$ cat src/rtl/pe_acc_pkg.sv
// Shared defaults, FSM state type and sign-extension helper for the PE shift accumulator.
// Clamp constants are consumed only when PE_ACC_SATURATE_EN is defined.
package pe_acc_pkg;

    localparam int IN_W_DEF      = 20;
    localparam int ACC_W_DEF     = 24;
    localparam int MAX_TERMS_DEF = 16;
    localparam int CNT_W_DEF     = 5;

    // Working width for the saturating add; comfortably wider than any accumulator.
    localparam int SEXT_W = 64;

    localparam logic [ACC_W_DEF-1:0] ACC_MAX = {1'b0, {(ACC_W_DEF-1){1'b1}}};
    localparam logic [ACC_W_DEF-1:0] ACC_MIN = {1'b1, {(ACC_W_DEF-1){1'b0}}};

    typedef enum logic {
        IDLE,
        ACC
    } state_t;

    // Treats bit w-1 of v as the sign and replicates it through the full SEXT_W bits.
    function automatic logic [SEXT_W-1:0] sign_extend(input logic [SEXT_W-1:0] v,
                                                      input int unsigned w);
        return SEXT_W'($signed(v << (SEXT_W - w)) >>> (SEXT_W - w));
    endfunction

endpackage

$ cat src/rtl/pe_acc_add.sv
// Combinational sign-extending adder: sum = base + sext(in_data).
// Clamping to the signed ACC_W range is compiled in only under PE_ACC_SATURATE_EN.
module pe_acc_add
    import pe_acc_pkg::*;
#(
    parameter int IN_W  = IN_W_DEF,
    parameter int ACC_W = ACC_W_DEF
) (
    input  logic [ACC_W-1:0] base,
    input  logic [IN_W-1:0]  in_data,
    output logic [ACC_W-1:0] sum,
    output logic             sat
);

`ifdef PE_ACC_SATURATE_EN
    logic signed [SEXT_W-1:0] wide;
    logic signed [SEXT_W-1:0] max_w;
    logic signed [SEXT_W-1:0] min_w;

    assign wide  = $signed(sign_extend(SEXT_W'(in_data), IN_W))
                 + $signed(sign_extend(SEXT_W'(base), ACC_W));
    assign max_w = $signed((SEXT_W'(1) << (ACC_W - 1)) - SEXT_W'(1));
    assign min_w = ~max_w;

    always_comb begin
        sum = wide[ACC_W-1:0];
        sat = 1'b0;
        if (wide > max_w) begin
            sum = max_w[ACC_W-1:0];
            sat = 1'b1;
        end else if (wide < min_w) begin
            sum = min_w[ACC_W-1:0];
            sat = 1'b1;
        end
    end
`else
    assign sum = base + ACC_W'($signed(in_data));
    assign sat = 1'b0;
`endif

endmodule

$ cat src/rtl/pe_shift_accumulator.sv
// Sums a group of signed shifted PE partial sums (delimited by in_last or MAX_TERMS) into one result.
// Optional saturation is enabled with the PE_ACC_SATURATE_EN macro; otherwise the sum wraps and out_sat is 0.
module pe_shift_accumulator
    import pe_acc_pkg::*;
#(
    parameter int IN_W      = IN_W_DEF,
    parameter int ACC_W     = ACC_W_DEF,
    parameter int MAX_TERMS = MAX_TERMS_DEF,
    parameter int CNT_W     = CNT_W_DEF
) (
    input  logic             clk,
    input  logic             reset,
    input  logic             in_valid,
    output logic             in_ready,
    input  logic [IN_W-1:0]  in_data,
    input  logic             in_last,
    output logic             out_valid,
    input  logic             out_ready,
    output logic [ACC_W-1:0] out_data,
    output logic [CNT_W-1:0] out_terms,
    output logic             out_sat,
    output logic             err_len
);

    state_t             state_q, state_d;
    logic [ACC_W-1:0]   acc_q, acc_d;
    logic [CNT_W-1:0]   cnt_q, cnt_d;
    logic               out_valid_q, out_valid_d;
    logic [ACC_W-1:0]   out_data_q, out_data_d;
    logic [CNT_W-1:0]   out_terms_q, out_terms_d;
    logic               err_len_q, err_len_d;

    logic [ACC_W-1:0]   base;
    logic [ACC_W-1:0]   sum;
    logic [CNT_W-1:0]   cnt_inc;
    logic               add_sat;
    logic               accept;
    logic               close;

    // A closing beat may land in the same cycle the previous result drains.
    assign in_ready = !out_valid_q || out_ready;
    assign accept   = in_valid && in_ready;
    assign base     = (state_q == ACC) ? acc_q : '0;
    assign cnt_inc  = cnt_q + CNT_W'(1);
    assign close    = accept && (in_last || (cnt_inc == CNT_W'(MAX_TERMS)));

    pe_acc_add #(
        .IN_W  (IN_W),
        .ACC_W (ACC_W)
    ) u_add (
        .base    (base),
        .in_data (in_data),
        .sum     (sum),
        .sat     (add_sat)
    );

    always_comb begin
        state_d     = state_q;
        acc_d       = acc_q;
        cnt_d       = cnt_q;
        out_valid_d = out_valid_q;
        out_data_d  = out_data_q;
        out_terms_d = out_terms_q;
        err_len_d   = err_len_q;

        if (out_valid_q && out_ready) begin
            out_valid_d = 1'b0;
        end

        if (close) begin
            out_valid_d = 1'b1;
            out_data_d  = sum;
            out_terms_d = cnt_inc;
            acc_d       = '0;
            cnt_d       = '0;
            state_d     = IDLE;
            if (!in_last) begin
                err_len_d = 1'b1;
            end
        end else if (accept) begin
            acc_d   = sum;
            cnt_d   = cnt_inc;
            state_d = ACC;
        end
    end

    always_ff @(posedge clk or negedge reset) begin
        if (!reset) begin
            state_q     <= IDLE;
            acc_q       <= '0;
            cnt_q       <= '0;
            out_valid_q <= 1'b0;
            out_data_q  <= '0;
            out_terms_q <= '0;
            err_len_q   <= 1'b0;
        end else begin
            state_q     <= state_d;
            acc_q       <= acc_d;
            cnt_q       <= cnt_d;
            out_valid_q <= out_valid_d;
            out_data_q  <= out_data_d;
            out_terms_q <= out_terms_d;
            err_len_q   <= err_len_d;
        end
    end

`ifdef PE_ACC_SATURATE_EN
    logic sat_grp_q, sat_grp_d;
    logic out_sat_q, out_sat_d;

    // Any clamped step marks the whole group; the mark moves to out_sat on close.
    always_comb begin
        sat_grp_d = sat_grp_q;
        out_sat_d = out_sat_q;
        if (close) begin
            out_sat_d = sat_grp_q || add_sat;
            sat_grp_d = 1'b0;
        end else if (accept) begin
            sat_grp_d = sat_grp_q || add_sat;
        end
    end

    always_ff @(posedge clk or negedge reset) begin
        if (!reset) begin
            sat_grp_q <= 1'b0;
            out_sat_q <= 1'b0;
        end else begin
            sat_grp_q <= sat_grp_d;
            out_sat_q <= out_sat_d;
        end
    end

    assign out_sat = out_sat_q;
`else
    // The adder holds sat low when clamping is compiled out.
    assign out_sat = add_sat;
`endif

    assign out_valid = out_valid_q;
    assign out_data  = out_data_q;
    assign out_terms = out_terms_q;
    assign err_len   = err_len_q;

endmodule

$ cat config.mk
export PLATFORM = asap7
export DESIGN_NAME = pe_shift_accumulator
export DESIGN_NICKNAME = d
export VERILOG_FILES = /design/src/rtl/pe_acc_pkg.sv /design/src/rtl/pe_acc_add.sv /design/src/rtl/pe_shift_accumulator.sv
export SDC_FILE = /design/constraint.sdc
export NUM_CORES = 1
export LEC_CHECK = 0
export BUFFER_PORTS_ARGS = -buffer_cell BUFx4_ASAP7_75t_R
export CAP_MARGIN = 20
export CORE_UTILIZATION = 35
export CORNER = WC
export DETAILED_ROUTE_END_ITERATION = 10
export SKIP_LAST_GASP = 1
export SYNTH_ARGS = -nofsm -noshare
export SYNTH_HDL_FRONTEND = slang
export SYNTH_SLANG_ARGS = --single-unit
$ cat constraint.sdc
# times in ps, capacitances in fF
create_clock -name clk -period 1502 [get_ports clk]
set_clock_uncertainty 20 [all_clocks]
set_input_delay 375.5 -clock clk [delete_from_list [all_inputs] [get_ports clk]]
set_output_delay 375.5 -clock clk [all_outputs]
set_load 2 [all_outputs]
# == Word level (Yosys, flattened, before mapping) ==
# Index checks and enable logic that the tools add are counted.
# word_totals
ff_bits,61
in_bits,25
out_inout_bits,33
word_cells,29
# op_classes
n_addsub,2
eq_ne,1
n_mux,9
bitwise_logic,1
n_reduce_logical,9
# op_table
operator,count
2-to-1 mux 24 bit,3
adder 24 bit,1
2-to-1 mux 5 bit,2
adder 5 x 1 -> 5 bit (second input constant),1
== test 5 bit (second input constant),1
2-to-1 mux 1 bit,4
nonzero test 2 bit,2
logical AND 1 bit,3
logical OR 1 bit,2
AND reduction 2 bit,1
zero test 1 bit,1
inverter 1 bit,1

# == Longest topological paths before layout ==
# Gate-level depths: netlist (run 1).
# depth
ltp_word,5
mapped_depth,17
ltp_nobuf,12

# == By module ==
# Synthesis (run 1) repeated with hierarchy kept, for this count alone.
# hier_totals
cells_unflattened,501
hier_area_um2,65.960
# modules_own_cells
module,n_inst,cells_each,area_per_inst_um2,seq_area_each_um2
pe_shift_accumulator,1,305,42.792,23.124
pe_acc_add,1,196,23.168,0.000

# == Worst setup path after synthesis (run 1) ==
# No wires, ideal clock.
# synth_timing
path_type,input port to flip-flop
from,input port in_data[0]
to,register out_data_q[16] (netlist: out_data[16])
setup_ps,33.3
t_arrival_ps,861.0
t_required_ps,1448.7
slack_ps,587.7
path_stages,14
n_path_buf,2
cell_sequence,INVx1 > OR3x1 > BUFx2 > FAx1 > OR2x2 > OA211x2 > AO21x1 > AO21x1 > AOI21x1 > OA21x2 > OAI21x1 > OR3x1 > OA211x2 > BUFx2
# synth_via
elab_chain_cells,1
# synth_rtl
element,line_no,rtl
from (decl),pe_shift_accumulator.sv:15,"input logic [IN_W-1:0] in_data,"
adder 24 bit,pe_acc_add.sv:37,assign sum = base + ACC_W'($signed(in_data));
to (signal assigned),pe_shift_accumulator.sv:101,out_data_q <= out_data_d;
to (decl),pe_shift_accumulator.sv:29,"logic [ACC_W-1:0] out_data_q, out_data_d;"
# No other way between the ends.
# A chain may end at the register's enable or synchronous reset.

# == Worst setup path after layout (run 1) ==
# layout_timing
from,input port out_ready
to,output port in_ready
# layout_via
elab_chain_cells,1
# layout_rtl
element,line_no,rtl
from (decl),pe_shift_accumulator.sv:18,"input logic out_ready,"
logical OR 1 bit,pe_shift_accumulator.sv:41,assign in_ready = !out_valid_q || out_ready;
to (decl),pe_shift_accumulator.sv:14,"output logic in_ready,"
# No other way between the ends.

==> results of run 1 <==
sequential cells by signal, summed over array words and instances (netlist names):
signal     count
acc_q         24
cnt_q          5
err_len        1
out_data      24
out_terms      5
out_valid      1
state_q        1
kinds of logic (layout without fill, tap and decap cells):
| family | after synthesis | in the layout | synth area share, % |
|---|---|---|---|
| buf+inv | 126 | 152 | 9.86 |
| fa+ha+maj | 5 | 5 | 0.909 |
| flops | 61 | 61 | 28.8 |
| other cells | 2 | 62 | 0.109 |
| xor+xnor | 60 | 60 | 12.1 |
| compound gates | 206 | 206 | 29.3 |
| simple gates | 166 | 166 | 18.9 |
worst reg2reg max path: stages (launching register included):
cell         delay (ps)
DFFASRHQNx1          90
BUFx5                74
OR3x1               170
FAx1                 61
OR2x2                47
OA211x2              38
AO21x1               37
AO21x1               51
AOI21x1              33
OA211x2              64
XNOR2x1              43
AO32x1               50
AO21x2               39
final cells by class:
cell class	instances	area share, %
Timing Repair Buffer	61	6.85
Sequential cell	61	25.9
Clock buffer	12	1.68
Multi-Input combinational cell	437	54.9
Tie cell	62	3.04
Clock inverter	4	0.375
Tap cell	110	3.59
Inverter	75	3.67
power by group through the flow:
stage / logic [W] / registers [W] / clock network (W)
detailed placement: 0.000102 / 0.0000636 / 0
finish: 0.000102 / 0.0000627 / 0.0000312
global placement: 0.000101 / 0.0000633 / 0
CTS: 0.000102 / 0.0000627 / 0.0000316
floorplan: 0.0000900 / 0.0000576 / 0
global route: 0.000107 / 0.0000638 / 0.0000330
routing by layer:
layer / GRT usage [%] / routed length [um] / share of wire [%]
M3: 13.2 / 804 / 47
M6: 0 / 0 / 0
M7: 0 / 0 / 0
M4: 2.01 / 122 / 7.2
M2: 17.1 / 726 / 43
M5: 2.05 / 44 / 2.6
per-stage QoR:
stage / setup slack [ps] / area (um^2)
after CTS: 607 / 89.3
after detailed placement: 526 / 87.5
after global placement: 530 / 87.5
final: 607 / 89.3
after floorplan: 588 / 82.8
after global routing: 605 / 89.3
worst min path at each step:
stage,start,to
4_1_cts,out_terms[3],out_terms[3]
2_1_floorplan,out_terms[3],out_terms[3]
3_3_place_gp,out_terms[3],out_terms[3]
6_report,out_terms[3],out_terms[3]
3_5_place_dp,out_terms[3],out_terms[3]
5_1_grt,out_terms[3],out_terms[3]
layout by cell type (no fill, tap or decap), types with 20 or more instances in the layout:
master,n
TIEHIx1,61
OA21x2,42
DFFASRHQNx1,61
NOR2x1,26
AO21x1,55
BUFx4,65
NAND2x1,36
INVx1,75
OA211x2,20
AND2x2,29
XNOR2x2,46
==> reports/results.tsv, run 1 <==
stage	metric	value	unit
finish	post-route insts no fill	822	
timing	Tmin final	895	ps
routing	routed length per instance	2.06	um
routing	Detail Route Antenna Nets	0	
finish	fill count	1143	
finish	Synth-to-Final Area Change	11.4	%
timing	total negative slack	0	ps
global_routing	first-pass GRT wire length	2680	um
clock_tree	clock buffer depth	2	
routing	1st-iter DRT viols	169	
synthesis	largest cells by area after synthesis	DFFASRHQNx1 (29%), XNOR2x2 (9.2%), AO21x1 (6.0%)	
global_routing	grt ovf	0	
synthesis	top post-synthesis cells by count	INVx1 (75), DFFASRHQNx1 (61), AO21x1 (55)	
finish	Final Util	39.9	%
clock_tree	Setup Buffers After CTS	0	
synthesis	Async SR Flop Fraction	100	%
critical_path	CP dominant cell by count	BUFx4	
global_routing	largest net degree at the start of global routing	75	
clock_tree	H-tree lvl count	3	
clock_tree	CTS buffer count	9	
finish	Inserted Diodes	0	
power	Final Power	0.000196	W
min_path	worst hold stages	1	
power	Flop pwr share	32.0	%
min_path	Hold Crit Class	reg2reg	
power	Pint	0.000120	W
critical_path	FF-to-FF End	acc_q[22]	
timing	Setup-failing EPs final	0	
floorplan	Boundary Pins	58	
floorplan	Core ar.	224	um^2
critical_path	crit path from	out_ready	
floorplan	die area	294	um^2
floorplan	FP Rows	55	
critical_path	Worst R2R Setup Slack	682	ps
finish	footprint of the multi-input gates	49.1	um^2
synthesis	Main synth FF type	DFFASRHQNx1	
synthesis	dominant cell type by area after synthesis	DFFASRHQNx1	
clock_tree	Worst-Skew Late Latency	95	ps
synthesis	Synth Instances	626	
critical_path	CP Cell Sequence	BUFx4 -> OR2x2 -> BUFx4	
power	Peak VDD IR	609	uV
timing	WHS	62.3	ps
synthesis	Avg Inst Size Synth	0.128	um^2
synthesis	library cells used by synthesis	44	
synthesis	count leader, synth	INVx1	
power	Logic pwr share	52.0	%
critical_path	reg2reg path depth	12	
timing	unrepaired setup endpoints after global routing	false	
finish	register area	23.1	um^2
critical_path	Setup crit end kind	output pin	
routing	# DRC	0	
flow_run	max cap viols	0	
critical_path	WP depth	3	
timing	Final Max Slew Viols	0	
power	sw frac	38.4	%
synthesis	post-synthesis register bit count	61	
timing	Fmax	1120	MHz
floorplan	Die Width	17.1	um
synthesis	register area share after synthesis	28.8	%
critical_path	CP top delay family	buffers and inverters	
placed_design	HPWL Detailed	1250	um
clock_tree	Sink Count	61	
global_routing	vias in the first global route	5226	
placed_design	GPL Wtd Cong	0.538	
critical_path	crit path kind	in2out	
run_status	outcome	finished, final reports clean	
critical_path	crit start category	primary input	
critical_path	CP Data Arrival Time	499	ps
critical_path	Slowest cell on crit path	BUFx4	
synthesis	synthesized cell area	80.2	um^2
floorplan	Die Y	17.1	um
clock_tree	cts repair resizes	0	
global_routing	GRT Util Overall	7.00	%
finish	Layout Nets	733	
clock_tree	CTS Hold Bufs	0	
power	Pleak	878	nW
power	Switch Pwr	0.0000751	W
placed_design	I/O Buffers	56	
clock_tree	Worst-path clk slew	35	ps
timing	worst slew pin tran	302	ps
timing	Final Hold Viols	0	
finish	share of layout cells above drive strength 1	36.5	%
routing	drt pass-1 iters	4	
power	Cell Pwr Density	2190	mW/mm^2
routing	DRT Wirelength	1700	um
critical_path	crit path to	in_ready	
critical_path	CP Max Fanout	4	
floorplan	Initial Utilization	35.8	%
timing	Rel. slew slack	5.54	%
timing	fin crit share	59.6	%
clock_tree	CTS tree	built	
power	Clock power frac	16.0	%
critical_path	Worst Path Required	1107	ps
synthesis	Yosys top cell area share	28.8	%
synthesis	yosys warns	1	
critical_path	worst r2r src	state_q	
routing	Via density	7.09	
critical_path	max incr delay on CP	46	ps
critical_path	CP bufs+invs	2	
clock_tree	root buffer cell	BUFx4	
routing	via count	5830	
placed_design	placed cell count	806	
Note: power is estimated with default switching activity, not from simulation.
==> run 2, diff against run 1 <==
==> constraint.sdc (replaced) <==
# times in ps, capacitances in fF
create_clock -name clk -period 810 [get_ports clk]
set_clock_uncertainty 20 [all_clocks]
set_input_delay 202.5 -clock clk [delete_from_list [all_inputs] [get_ports clk]]
set_output_delay 202.5 -clock clk [all_outputs]
set_load 2 [all_outputs]
==> run 2 against run 1 <==
Non-clock buffer count is 4 higher. Combinational power is 85% higher. Sequential power is 85% higher. Worst hold slack worse by 0.13 ps. Clock power is 83% higher. First-iteration DRC count is 36% lower. Critical path type is now reg2reg.
==> reports/results.tsv, run 2 (synthesis results as in run 1) <==
stage	metric	value	unit	change
critical_path	Worst Path Required	877	ps	was 1107 ps
clock_tree	CTS Hold Bufs	0		unchanged
placed_design	dpl ws	11.0	ps	was 526 ps
finish	most frequent cells in the layout	INVx1 (75), BUFx4 (65), DFFASRHQNx1 (61), TIEHIx1 (61), AO21x1 (55)		unchanged
timing	final worst slack	86.9	ps	was 607 ps
finish	Final Cell Area	89.7	um^2	was 89.3 um^2
placed_design	placed cell count	810		was 806
placed_design	area post-placement	87.9	um^2	was 87.5 um^2
timing	Final Max Slew Viols	0		unchanged
finish	Layout Nets	737		was 733
finish	most common cell after layout, fill and taps aside	INVx1		unchanged
routing	DRT Wirelength	1730	um	was 1700 um
placed_design	HPWL Detailed	1270	um	was 1250 um
global_routing	vias in the first global route	5439		was 5226
timing	Tmin final	723	ps	
placed_design	I/O Buffers	56		unchanged
global_routing	grt ovf	0		unchanged
finish	Inserted Diodes	0		unchanged
clock_tree	Setup Buffers After CTS	0		unchanged
critical_path	crit path kind	reg2reg		was in2out
critical_path	crit start category	flip-flop		was primary input
timing	Final Hold Viols	0		unchanged
clock_tree	Worst-Skew Late Latency	94	ps	was 95 ps
run_status	outcome	finished, final reports clean		unchanged
placed_design	GPL Wtd Cong	0.550		was 0.538
clock_tree	H-tree lvl count	3		unchanged
power	Cell Pwr Density	4030	mW/mm^2	was 2190 mW/mm^2
finish	share of layout cells above drive strength 1	36.9	%	was 36.5%
floorplan	die area	294	um^2	unchanged
clock_tree	Sink Count	61		unchanged
clock_tree	CTS tree	built		unchanged
floorplan	Boundary Pins	58		unchanged
global_routing	largest net degree at the start of global routing	62		was 75
global_routing	first-pass GRT wire length	2760	um	was 2680 um
timing	Setup-failing EPs final	0		unchanged
finish	Synth-to-Final Area Change	11.9	%	was 11.4%
floorplan	Die Width	17.1	um	unchanged
critical_path	Setup crit end kind	flip-flop		was output pin
critical_path	CP Max Fanout	32		was 4
clock_tree	Worst-path clk slew	36	ps	was 35 ps
timing	Rel. slew slack	18.4	%	was 5.54%
routing	# DRC	0		unchanged
routing	routed length per instance	2.09	um	was 2.06 um
floorplan	Die Y	17.1	um	unchanged
clock_tree	clock buffer depth	2		unchanged
floorplan	Initial Utilization	35.8	%	unchanged
flow_run	max cap viols	0		unchanged
routing	drt pass-1 iters	3		was 4
finish	post-route insts no fill	826		was 822
routing	Via density	7.14		was 7.09
power	Peak VDD IR	1190	uV	was 609 uV
floorplan	Core ar.	224	um^2	unchanged
clock_tree	cts repair resizes	0		unchanged
finish	fill count	1146		was 1143
timing	Fmax	1380	MHz	
floorplan	FP Rows	55		unchanged
routing	1st-iter DRT viols	109		was 169
routing	Detail Route Antenna Nets	0		unchanged
routing	via count	5901		was 5830
clock_tree	root buffer cell	BUFx4		unchanged
global_routing	GRT Util Overall	7.16	%	was 7.00%
timing	unrepaired setup endpoints after global routing	false		unchanged
timing	worst slew pin tran	261	ps	was 302 ps
min_path	Hold Crit Class	reg2reg		unchanged
timing	total negative slack	0	ps	unchanged
clock_tree	CTS buffer count	9		unchanged
critical_path	CP Data Arrival Time	790	ps	was 499 ps
timing	fin crit share	89.3	%	
power	Pleak	886	nW	was 878 nW
-- run 2: cell types whose count changed in the layout (fill, tap and decap cells not counted) --
cell	delta
BUFx3	+2
BUFx8	-1
INVx5	+2
BUFx6f	+1
INVx3	-3
INVx4	+2
BUFx2	+1
-- run 2: power by group --
| part | internal (W) | total [W] | switching, W |
|---|---|---|---|
| sequential | 0.0000930 | 0.000116 | 0.0000229 |
| clock | 0.0000267 | 0.0000570 | 0.0000303 |
| combinational | 0.000100 | 0.000189 | 0.0000875 |
-- run 2: layout make-up --
| cell class | instances | area (um^2) | share of cell area (%) |
|---|---|---|---|
| Clock buffer | 11 | 1.33 | 1.48 |
| Clock inverter | 5 | 0.496 | 0.552 |
| Inverter | 75 | 3.28 | 3.66 |
| Multi-Input combinational cell | 437 | 49.1 | 54.7 |
| Sequential cell | 61 | 23.1 | 25.8 |
| Tap cell | 110 | 3.21 | 3.57 |
| Tie cell | 62 | 2.71 | 3.02 |
| Timing Repair Buffer | 65 | 6.52 | 7.26 |
-- run 2: routing by layer --
metal,vias up,GRT usage (%),routed length [um]
M7,-,0,0
M6,0,0,0
M5,0,1.72,40
M4,41,2.11,128
M3,280,14.1,827
M2,3356,17.0,729
M1,2224,-,-
-- run 2: critical path, cell delays in order (launching register included) --
cell and delay [ps]:
DFFASRHQNx1 122, BUFx5 78, OR3x1 66, AO221x1 55, AO22x2 49, OR4x1 63
OR3x1 46, OA211x2 65, XNOR2x1 43, AO32x1 52, AO21x2 39
-- run 2: path summary, 6_finish.rpt --
path	start	end	slack (ps)	cells past startpoint
max	state_q	acc_q[22]	87	10
min	out_terms[3]	out_terms[3]	62	1
max reg2reg	state_q	acc_q[22]	87	10
min reg2reg	out_terms[3]	out_terms[3]	62	1
max in group asynchronous	reset	acc_q[17]	575	1
min in group asynchronous	reset	out_data[6]	130	1
-- run 2: stage by stage --
stage / utilization (%) / hold WS (ps) / total power [W]
3_5_place_dp: 39.3 / 64.0 / 0.000307
3_3_place_gp: 39.3 / 62.2 / 0.000305
4_1_cts: 40.1 / 63.4 / 0.000364
5_1_grt: 40.1 / 68.7 / 0.000377
2_1_floorplan: - / 59.1 / 0.000273
6_report: 40.1 / 62.1 / 0.000362
==> run 3, diff against run 2 <==
--- a/config.mk
+++ b/config.mk
@@ -7,9 +7,10 @@
 export LEC_CHECK = 0
 export BUFFER_PORTS_ARGS = -buffer_cell BUFx4_ASAP7_75t_R
 export CAP_MARGIN = 20
-export CORE_UTILIZATION = 35
+export CORE_UTILIZATION = 55
 export CORNER = WC
 export DETAILED_ROUTE_END_ITERATION = 10
+export PLACE_DENSITY = 0.79
 export SKIP_LAST_GASP = 1
 export SYNTH_ARGS = -nofsm -noshare
 export SYNTH_HDL_FRONTEND = slang
==> run 3 against run 2 <==
First-iteration DRC count rose by 94%. Register-to-register slack improved by 18 ps. Utilization rose by 22 points. Largest power group unchanged. Critical path type is now in2reg. Sequential share of layout area rose by 0.25 points. Routed wire length fell by 6.8%. Sequential power barely moved. Critical path depth rose by 3. Cell count fell by 2.8%. Global-route usage rose by 3.1 points. Non-clock buffer count did not move. Flip-flop and latch count did not move. Final area fell by 0.97%. Largest cell class unchanged.
==> reports/results.tsv, run 3 (synthesis results as in run 1) <==
stage	metric	value	unit	change
run_status	outcome	finished, final reports clean		unchanged
timing	total negative slack	0	ps	unchanged
routing	M2 wire length	585	um	was 729 um
critical_path	reg2reg path depth	12		was 10
finish	Layout Nets	737		unchanged
clock_tree	CTS tree	built		unchanged
clock_tree	H-tree lvl count	3		unchanged
finish	most common cell after layout, fill and taps aside	INVx1		unchanged
clock_tree	Worst-path clk slew	34	ps	was 36 ps
critical_path	crit path to	acc_q[22]		unchanged
floorplan	Die Width	14.1	um	was 17.1 um
floorplan	Boundary Pins	58		unchanged
placed_design	dpl ws	4.29	ps	was 11.0 ps
global_routing	GRT Util Overall	10.3	%	was 7.16%
timing	worst slew pin tran	246	ps	was 261 ps
critical_path	crit path from	in_data[0]		was state_q
clock_tree	root buffer cell	BUFx4		unchanged
critical_path	Worst Path Required	874	ps	was 877 ps
finish	fill count	769		was 1146
finish	most frequent cells in the layout	INVx1 (75), BUFx4 (65), DFFASRHQNx1 (61), TIEHIx1 (61), AO21x1 (55)		unchanged
critical_path	crit start category	primary input		was flip-flop
placed_design	HPWL Detailed	1230	um	was 1270 um
flow_run	max cap viols	0		unchanged
power	Peak VDD IR	1040	uV	was 1190 uV
placed_design	I/O Buffers	56		unchanged
routing	M3 wire length	825	um	was 827 um
power	Pleak	880	nW	was 886 nW
floorplan	die area	198	um^2	was 294 um^2
global_routing	grt ovf	0		unchanged
routing	routed length per instance	2.00	um	was 2.09 um
floorplan	Die Y	14.1	um	was 17.1 um
floorplan	Initial Utilization	56.0	%	was 35.8%
routing	Via density	7.38		was 7.14
clock_tree	CTS Hold Bufs	0		unchanged
timing	Tmin final	710	ps	was 723 ps
critical_path	worst r2r src	state_q		unchanged
finish	Inserted Diodes	0		unchanged
power	Cell Pwr Density	4000	mW/mm^2	was 4030 mW/mm^2
routing	via count	5924		was 5901
global_routing	largest net degree at the start of global routing	62		unchanged
routing	Detail Route Antenna Nets	0		unchanged
timing	fin crit share	87.6	%	was 89.3%
critical_path	max incr delay on CP	64	ps	was 122 ps
timing	final worst slack	100	ps	was 86.9 ps
critical_path	Worst R2R Setup Slack	105	ps	was 87 ps
critical_path	CP Data Arrival Time	774	ps	was 790 ps
finish	share of layout cells above drive strength 1	36.8	%	was 36.9%
timing	Setup-failing EPs final	0		unchanged
floorplan	FP Rows	44		was 55
floorplan	Core ar.	143	um^2	was 224 um^2
critical_path	CP Max Fanout	5		was 32
min_path	Hold Crit Class	reg2reg		unchanged
critical_path	crit path kind	in2reg		was reg2reg
routing	1st-iter DRT viols	212		was 109
timing	Final Hold Viols	0		unchanged
routing	DR WL M4	162	um	was 128 um
clock_tree	Setup Buffers After CTS	0		unchanged
placed_design	GPL Wtd Cong	0.581		was 0.550
timing	unrepaired setup endpoints after global routing	false		unchanged
timing	Fmax	1410	MHz	was 1380 MHz
routing	drt pass-1 iters	4		was 3
critical_path	Slowest cell on crit path	OA211x2		was DFFASRHQNx1
global_routing	first-pass GRT wire length	2620	um	was 2760 um
timing	Rel. slew slack	23.0	%	was 18.4%
clock_tree	clock buffer depth	2		unchanged
routing	DRT Wirelength	1610	um	was 1730 um
critical_path	Setup crit end kind	flip-flop		unchanged
critical_path	CP Cell Sequence	BUFx4 -> INVx1 -> OR3x1 -> FAx1 -> OR2x2 -> OA211x2 -> AO21x1 -> AO21x1 -> AOI21x1 -> OA211x2 -> XNOR2x1 -> AO32x1 -> AO21x2		was BUFx5 -> OR3x1 -> AO221x1 -> AO22x2 -> OR4x1 -> OR3x1 -> OA211x2 -> XNOR2x1 -> AO32x1 -> AO21x2
clock_tree	Sink Count	61		unchanged
clock_tree	cts repair resizes	0		unchanged
clock_tree	Worst-Skew Late Latency	94	ps	about the same
routing	# DRC	0		unchanged
clock_tree	CTS buffer count	9		unchanged
finish	Synth-to-Final Area Change	10.8	%	was 11.9%
timing	Final Max Slew Viols	0		unchanged
critical_path	FF-to-FF End	acc_q[22]		unchanged
global_routing	vias in the first global route	5399		was 5439
-- run 3: report_power, final --
group          switching (W)  internal [W]
clock              0.0000275     0.0000221
sequential         0.0000232     0.0000931
combinational      0.0000876      0.000101
-- run 3: how the worst min path moves through the flow --
| stage | slack (ps) | cells after the start | end | start |
|---|---|---|---|---|
| after global placement | 62 | 1 | out_terms[3] | out_terms[3] |
| final | 61 | 1 | out_terms[3] | out_terms[3] |
| after floorplan | 59 | 1 | out_terms[3] | out_terms[3] |
| after CTS | 63 | 1 | out_terms[3] | out_terms[3] |
| after detailed placement | 63 | 1 | out_terms[3] | out_terms[3] |
| after global routing | 68 | 1 | out_terms[3] | out_terms[3] |
-- run 3: stage by stage --
stage                     utilization [%]  cell area (um^2)  total power, W  hold slack (ps)  std cells
after floorplan                         -              82.8        0.000273             59.1        686
after global placement               61.0              87.3        0.000303             62.1        788
after detailed placement             61.0              87.3        0.000306             63.5        788
after CTS                            62.1              88.9        0.000355             63.1        803
after global routing                 62.1              88.9        0.000368             67.6        803
final                                62.1              88.9        0.000355             61.5        803
-- run 3: cell type report --
| cell class | count | area, um^2 | share of cell area [%] |
|---|---|---|---|
| Inverter | 75 | 3.28 | 3.69 |
| Multi-Input combinational cell | 437 | 49.1 | 55.2 |
| Sequential cell | 61 | 23.1 | 26.0 |
| Tie cell | 62 | 2.71 | 3.05 |
| Clock inverter | 5 | 0.423 | 0.476 |
| Timing Repair Buffer | 65 | 6.56 | 7.38 |
| Tap cell | 88 | 2.57 | 2.89 |
| Clock buffer | 10 | 1.12 | 1.26 |
-- run 3: critical path, delay by kind of cell --
kind,cells,cell delay (ps)
compound gates,7,315
xor+xnor,1,44
fa+ha+maj,1,59
buf+inv,2,45
simple gates,2,107
-- run 3: per-layer routing --
layer	vias up	GRT usage, %	part of all wire [%]
M7	-	0	0
M6	0	0	0
M5	0	2.18	2.1
M4	37	2.71	10
M3	348	21.2	51
M2	3314	23.8	36
M1	2225	-	-
